==> config.mk <==
export PLATFORM = ihp-sg13g2
export DESIGN_NAME = girl_sprite_ctrl
export DESIGN_NICKNAME = d
export VERILOG_FILES = /design/src/rtl/girl_sprite_ctrl.sv
export SDC_FILE = /design/constraint.sdc
export NUM_CORES = 1
export LEC_CHECK = 0
export BUFFER_PORTS_ARGS = -buffer_cell sg13g2_buf_4
export CAP_MARGIN = 20
export CORE_ASPECT_RATIO = 2
export CORE_UTILIZATION = 46
export DETAILED_ROUTE_END_ITERATION = 10
export GPL_ROUTABILITY_DRIVEN = 1
export PLACE_DENSITY_LB_ADDON = 0.05
export SKIP_LAST_GASP = 1
export SLEW_MARGIN = 20
export SYNTH_ARGS = -nofsm -noshare
export SYNTH_HDL_FRONTEND = slang
export SYNTH_SLANG_ARGS = --single-unit
==> constraint.sdc <==
create_clock -name Clk -period 2.1 [get_ports Clk]
set_input_delay 0 -clock Clk [delete_from_list [all_inputs] [get_ports Clk]]
set_output_delay 0 -clock Clk [all_outputs]
set_load 0.02 [all_outputs]
==> src/rtl/girl_sprite_ctrl.sv <==
// Girl sprite controller: pixel hit test, ROM addressing, frame_clk-stepped walk FSM and registered colour output.
// Optional feature macro: GIRL_MIRROR_EN (mirror the idle sprite while facing left).
module girl_sprite_ctrl #(
  parameter int          SPRITE_W    = 20,
  parameter int          SPRITE_H    = 40,
  parameter int          ANIM_PERIOD = 8,
  parameter logic [23:0] TRANSPARENT = 24'hFFFFFF
) (
  input  logic        Clk,
  input  logic        Reset,
  input  logic        frame_clk,
  input  logic [9:0]  DrawX,
  input  logic [9:0]  DrawY,
  input  logic [9:0]  girl_x,
  input  logic [9:0]  girl_y,
  input  logic        move_left,
  input  logic        move_right,
  input  logic [23:0] color_idle,
  input  logic [23:0] color_m1a,
  input  logic [23:0] color_m1b,
  input  logic [23:0] color_m2a,
  input  logic [23:0] color_m2b,
  output logic [10:0] rom_address,
  output logic [2:0]  frame_sel,
  output logic        girl_pixel_on,
  output logic [23:0] girl_color
);

  localparam int CNT_W = $clog2(ANIM_PERIOD + 1);
  localparam logic [CNT_W-1:0] CNT_LAST = CNT_W'(ANIM_PERIOD - 1);
`ifdef GIRL_MIRROR_EN
  localparam bit MIRROR_EN = 1'b1;
`else
  localparam bit MIRROR_EN = 1'b0;
`endif

  typedef enum logic [2:0] {
    S_IDLE = 3'd0,
    S_RA   = 3'd1,
    S_RB   = 3'd2,
    S_LA   = 3'd3,
    S_LB   = 3'd4
  } state_t;

  state_t           r_state;
  logic [CNT_W-1:0] r_cnt;
  logic             r_facing_left;
  logic             r_sync1, r_sync2, r_sync3;
  logic             w_tick;

  assign w_tick = r_sync2 & ~r_sync3;

  always_ff @(posedge Clk or posedge Reset) begin
    if (Reset) begin
      r_sync1 <= 1'b0;
      r_sync2 <= 1'b0;
      r_sync3 <= 1'b0;
    end else begin
      r_sync1 <= frame_clk;
      r_sync2 <= r_sync1;
      r_sync3 <= r_sync2;
    end
  end

  // Walk FSM; frame_sel is loaded alongside the state so it stays registered.
  always_ff @(posedge Clk or posedge Reset) begin
    if (Reset) begin
      r_state       <= S_IDLE;
      r_cnt         <= '0;
      r_facing_left <= 1'b0;
      frame_sel     <= 3'd0;
    end else if (w_tick) begin
      if (move_right && !move_left) begin
        if (r_state == S_RA || r_state == S_RB) begin
          if (r_cnt == CNT_LAST) begin
            r_cnt     <= '0;
            r_state   <= (r_state == S_RA) ? S_RB : S_RA;
            frame_sel <= (r_state == S_RA) ? S_RB : S_RA;
          end else begin
            r_cnt <= r_cnt + 1'b1;
          end
        end else begin
          r_state       <= S_RA;
          frame_sel     <= S_RA;
          r_cnt         <= '0;
          r_facing_left <= 1'b0;
        end
      end else if (move_left && !move_right) begin
        if (r_state == S_LA || r_state == S_LB) begin
          if (r_cnt == CNT_LAST) begin
            r_cnt     <= '0;
            r_state   <= (r_state == S_LA) ? S_LB : S_LA;
            frame_sel <= (r_state == S_LA) ? S_LB : S_LA;
          end else begin
            r_cnt <= r_cnt + 1'b1;
          end
        end else begin
          r_state       <= S_LA;
          frame_sel     <= S_LA;
          r_cnt         <= '0;
          r_facing_left <= 1'b1;
        end
      end else begin
        r_state   <= S_IDLE;
        frame_sel <= S_IDLE;
        r_cnt     <= '0;
      end
    end
  end

  // 11-bit arithmetic keeps sprites near the right/bottom edge from wrapping.
  logic [10:0] w_x_end, w_y_end, w_relx, w_rely, w_addr_x;
  logic        w_hit, w_mirror;
  logic [23:0] w_sel_color;

  assign w_x_end  = {1'b0, girl_x} + 11'(SPRITE_W);
  assign w_y_end  = {1'b0, girl_y} + 11'(SPRITE_H);
  assign w_relx   = {1'b0, DrawX} - {1'b0, girl_x};
  assign w_rely   = {1'b0, DrawY} - {1'b0, girl_y};
  assign w_hit    = (DrawX >= girl_x) && ({1'b0, DrawX} < w_x_end) &&
                    (DrawY >= girl_y) && ({1'b0, DrawY} < w_y_end);
  assign w_mirror = MIRROR_EN && (r_state == S_IDLE) && r_facing_left;
  assign w_addr_x = w_mirror ? (11'(SPRITE_W - 1) - w_relx) : w_relx;

  assign rom_address = w_hit ? (w_rely * 11'(SPRITE_W) + w_addr_x) : 11'd0;

  always_comb begin
    w_sel_color = color_idle;
    case (r_state)
      S_RA:    w_sel_color = color_m1a;
      S_RB:    w_sel_color = color_m1b;
      S_LA:    w_sel_color = color_m2a;
      S_LB:    w_sel_color = color_m2b;
      default: w_sel_color = color_idle;
    endcase
  end

  always_ff @(posedge Clk or posedge Reset) begin
    if (Reset) begin
      girl_pixel_on <= 1'b0;
      girl_color    <= 24'h000000;
    end else begin
      girl_pixel_on <= w_hit && (w_sel_color != TRANSPARENT);
      girl_color    <= w_hit ? w_sel_color : 24'h000000;
    end
  end

endmodule
# Word-level counts from Yosys, hierarchy flattened

Cells that the tools add are included.

Bitwise logic cells: 2
Order comparisons: 4
Equal/unequal tests: 8
Mux-type cells: 16
Add/sub/neg operators: 6
Multipliers: 1
Reduce and logical (&&, ||, !) cells: 11

Operators by type and width:

| kind                  | count |
|---|---|
| $pmux 24 s4           | 1 |
| $mux 24               | 1 |
| $ne 24x24->1 const B  | 1 |
| $lt 10x11->1          | 2 |
| $sub 10x10->11        | 2 |
| $mux 3                | 7 |
| $ge 10x10->1          | 2 |
| $mux 4                | 5 |
| $add 10x5->11 const B | 1 |
| $add 10x6->11 const B | 1 |
| $add 11x11->11        | 1 |
| $mul 11x3->9 const B  | 1 |
| $mux 11               | 1 |
| $eq 3x2->1 const B    | 2 |
| $logic_and 1x1->1     | 6 |
| $add 4x1->4 const B   | 1 |
| $eq 4x3->1 const B    | 1 |
| $ne 4x4->1 const B    | 1 |
| $eq 3x1->1 const B    | 1 |
| $eq 3x3->1 const B    | 1 |
| $ne 3x2->1 const B    | 1 |
| $reduce_and 3->1      | 1 |
| $logic_not 1->1       | 2 |
| $logic_or 1x1->1      | 2 |
| other kinds (3)       | 3 |

Input bits: 165
Logic and storage cells: 55
Register bits after elaboration: 35
Output and inout bits: 39

# Logic depth before layout (Yosys ltp)

Word-level depth: 6
Depth in mapped cells: 18
Gate-level depth less buffers: 14

# Worst setup path before layout

OpenSTA, ideal clock, no wires.

Path kind: input to output
From: input DrawY[1]
To: output rom_address[9]
Slack: -0.117 ns
Cell stages on the path: 17
Data required time: 2.100 ns
Buffers on the path: 3
Arrival time: 2.217 ns
Cells stage by stage: buf_8 nand2b_2 a221oi_1 buf_4 buf_16 o21ai_1 a21oi_2 nor3_1 a221oi_1 xnor2_1 xnor2_1 a22oi_1 or2_1 nand2b_2 a221oi_1 a21oi_1 nor3_2

Longest elaborated chain between the ends: 4
Elaborated cells on any way between the ends: 8
Classes of those cells: add/sub (2); mul (1); order compare (2); mux (1); reduce/logical (2)

RTL lines:

| what                                                | line     | source |
|---|---|---|
| start, declared                                     | 13       | `input logic [9:0] DrawY,` |
| $sub 10x10->11 or $ge 10x10->1 (tied branches)      | 119, 121 |  |
| $mul 11x3->9 or $logic_and 1x1->1 (tied branches)   | 125, 120 |  |
| $add 11x11->11 or $logic_and 1x1->1 (tied branches) | 125, 121 |  |
| $mux 11 *                                           | 125      | `assign rom_address = w_hit ? (w_rely * 11'(SPRITE_W) + w_addr_x) : 11'd0;` |
| end, declared                                       | 23       | `output logic [10:0] rom_address,` |

Mark *: on every way between the ends. The rest lies on a longest branch, timed or not.

# Final worst setup path

Ends and elaborated chain as after synthesis.

==> impl_metrics.csv <==
group,metric,value,unit
floorplan,fp.dieH,222,um
power_and_ir_drop,p_per_area,286,nW/um2
timing,worst_pin_slew,0.459,ns
logic_synthesis,yosys-top-cells-area,"dfrbpq_1, a22oi_1, nor2_1",
critical_path,r2r-end,"girl_pixel_on$_DFF_PP0_",
timing,fin_crit_sh,1.15,
clock_network,clk_pin_slew,0.03,ns
logic_synthesis,ys_ff_latch,35,
logic_synthesis,netlist_area,8030,um2
logic_synthesis,syn_inst,688,
floorplan,num_rows,49,
timing,slew_headroom,0.817,
worst_hold_path,hold_class,"in2reg",
clock_network,insertion_delay,0.17,ns
drt,routedWlPerCell,24.6,um
timing,rsz0062_at_grt,"yes",
timing,setup_ws,-0.321,ns
grt,grt_pass1_vias,5661,
floorplan,die_w,128,um
placed_design,dpl_cell_area,11700,um2
final_layout,syn_to_final_growth,53.9,%
clock_network,cts_root_buffer,"buf_8",
final_layout,multi_input_area,5650,um2
logic_synthesis,yosysTopAreaCell,"dfrbpq_1",
final_layout,regArea,1710,um2
clock_network,clkSinkCount,35,
drt,first_pass_iters,5,
power_and_ir_drop,sw_frac_of_total,0.373,
timing,drv_fanout,0,
final_layout,nNetsFinal,1190,
clock_network,cts_buffers,9,
critical_path,cp.depth,22,
timing,setup_viol,16,
logic_synthesis,synth_top_area_frac,0.214,
logic_synthesis,synth.distinct_cells,37,
critical_path,r2r_cells,11,
timing,finalSetupTns,-1.93,ns
logic_synthesis,synth.avg_cell_area,11.7,um2
clock_network,cts_tree,"done",
grt,antenna_found_initial,0,
final_layout,stdcell_area,12400,um2
grt,grt_pass1_wl,38400,um
critical_path,worst_ep_arrival_time,2.42,ns
floorplan,start_util,0.466,
floorplan,ios,204,
final_layout,num_antenna_cells,0,
critical_path,worst_setup_path_end_kind,"output port",
critical_path,regToRegSetupSlack,0.19,ns
floorplan,fp.coreArea,17200,um2
floorplan,taps,0,
critical_path,cp-endpoint,"rom_address[9]",
floorplan,die_area,28500,um2
drt,drt_iter0_markers,469,
critical_path,crit_family,"compound AO/OA/AOI/OAI gates",
grt,grt_max_degree,9,
critical_path,critPathKind,"in2out",
run_status,status,"complete, but fails checks",
power_and_ir_drop,pwr-share-comb,0.571,
drt,viasPerCell,6.12,
clock_network,cts_buffer_depth,2,
drt,vias,6292,
critical_path,crit_buf_inv,8,
drt,routed_wl,25300,um
placed_design,hpwl,22200,um
drt,drtAntennaViolNets,0,
timing,drv_slew,0,
logic_synthesis,ys_seq_area_frac,0.214,
grt,gr-total-overflow,0,
drt,drc,0,
timing,clock_skew,0.00350,ns
placed_design,place_congestion,0.529,
critical_path,cp-startpoint,"DrawY[1]",
power_and_ir_drop,p_clk_frac,0.142,
run_status,violations,"negative setup slack",
power_and_ir_drop,finalPower,3.54,mW
timing,final_hold_viol_count,0,
logic_synthesis,syn-num-nets,853,
critical_path,cp_max_fo,5,
power_and_ir_drop,p_leak,394,nW
power_and_ir_drop,p_sw,1.32,mW
clock_network,htree_levels,3,
logic_synthesis,ys_warn_count,1,
critical_path,start_kind,"input port",
placed_design,io_buffer_count,202,
final_layout,drive_gt1_frac,0.263,
grt,grt_use_total,0.118,
flow_run,drv_cap,0,
final_layout,num-fill-cells,938,
critical_path,worst_path_largest_cell_delay,0.20,ns
critical_path,cp_data_required_time,2.10,ns
power_and_ir_drop,seqPwrFrac,0.287,
critical_path,slowest_stage,"a221oi_1",
timing,timing.fmax,0.413,GHz
power_and_ir_drop,intPower,2.22,mW
critical_path,r2r_start,"r_state[1]$_DFFE_PP0P_",
critical_path,path_cells,"buf_16 -> nand2b_2 -> a221oi_1 -> buf_2 -> o21ai_1 -> buf_1 -> buf_2 -> buf_2 -> and4_1 -> o21ai_1 -> nand4_1 -> nand4_1 -> buf_2 -> o21ai_1 -> a22oi_1 -> or2_1 -> buf_1 -> o21ai_1 -> a221oi_1 -> a21oi_1 -> nor3_2 -> buf_4",
timing,period_needed,2.42,ns
power_and_ir_drop,irDropWorstVdd,4610,uV
## cells by family (layout without fill, tap and decap cells)
kind of cell | after synthesis | after routing | synth area share
xor gates and xnor gates | 52 | 52 | 0.0940
and+or+nand+nor | 291 | 291 | 0.315
AOI/OAI and AO/OA | 218 | 218 | 0.279
other | 1 | 1 | 0.000904
muxes | 2 | 2 | 0.00452
buffers and inverters | 89 | 429 | 0.0931
DFF | 35 | 35 | 0.214
## layout make-up
class                           instances  share of cell area
Clock buffer                            9              0.0172
Sequential cell                        35               0.139
Multi-Input combinational cell        563               0.457
Clock inverter                          5             0.00220
Timing Repair Buffer                  382               0.369
Tie cell                                1            0.000587
Inverter                               33              0.0150
## worst min path at each step
stage,from,end,cells past startpoint
final,color_idle[4],girl_color[4]$_DFF_PP0_,3
after global routing,color_idle[4],girl_color[4]$_DFF_PP0_,3
after CTS,color_idle[4],girl_color[4]$_DFF_PP0_,3
after detailed placement,frame_clk,r_sync1$_DFF_PP0_,1
after global placement,frame_clk,r_sync1$_DFF_PP0_,1
after floorplan,frame_clk,r_sync1$_DFF_PP0_,0
## cells in the final DEF, fill, tap and decap left out, types with 24 or more instances in the layout
cell type / n
nand2_1: 69
dfrbpq_1: 35
a21oi_1: 61
buf_1: 145
inv_1: 37
a22oi_1: 68
buf_4: 195
buf_8: 24
nor2_1: 76
xnor2_1: 40
o21ai_1: 56
buf_2: 24
## state kept, by name (all words and copies together) (netlist names)
register       flops
r_sync2            1
r_cnt              4
r_state            3
r_sync3            1
r_sync1            1
girl_color        24
girl_pixel_on      1
## stage by stage
step | hold slack (ns) | cells | setup slack (ns) | utilization
after floorplan | 0.0322 | 688 | -0.0949 | -
after global placement | 0.0946 | 994 | -0.191 | 0.678
after detailed placement | 0.0940 | 994 | -0.236 | 0.678
after CTS | 0.0395 | 1017 | -0.201 | 0.702
after global routing | 0.0443 | 1028 | -0.529 | 0.717
final | 0.0450 | 1028 | -0.321 | 0.717
## metal layers
metal	routed length, um	global-route usage	vias up
Metal5	1	0	-
Metal4	1720	0.00694	2
Metal3	9840	0.152	318
Metal2	13800	0.333	2810
Metal1	-	-	3162
## synth_stat cells, drive strengths merged
cell type	number
and2	5
or2	9
nand4	16
or3	2
dfrbpq	35
and4	4
nor2b	19
buf	56
or4	1
nand2b	20
inv	33
a21oi	67
a221oi	18
and3	7
tielo	1
a22oi	68
xor2	12
mux2	2
o21ai	56
nand2	69
nor4	17
a21o	9
nor3	13
nand3b	4
nand3	22
xnor2	40
nor2	83
## what timing repair did
| action | in CTS | in global routing |
|---|---|---|
| hold buffers | 1 | 0 |
| setup endpoints to repair | 10 | 11 |
| setup buffers | 8 | 35 |
| resized for setup | 15 | 24 |
| pin swaps | 17 | 31 |
| endpoints found under the hold margin | 1 | 0 |
## tightest hold or removal path, cell delays in order
cell,delay [ns]
buf_4,0.06
a21oi_1,0.08
nor2_1,0.04
## power groups by stage
stage | registers (mW) | logic (mW) | clock network (mW)
2_1_floorplan | 1.02 | 1.17 | 0
3_3_place_gp | 1.02 | 1.86 | 0
3_5_place_dp | 1.02 | 1.91 | 0
4_1_cts | 1.01 | 1.95 | 0.507
5_1_grt | 1.02 | 2.23 | 0.529
6_report | 1.01 | 2.02 | 0.501
Note: power is estimated with default switching activity, not from simulation.
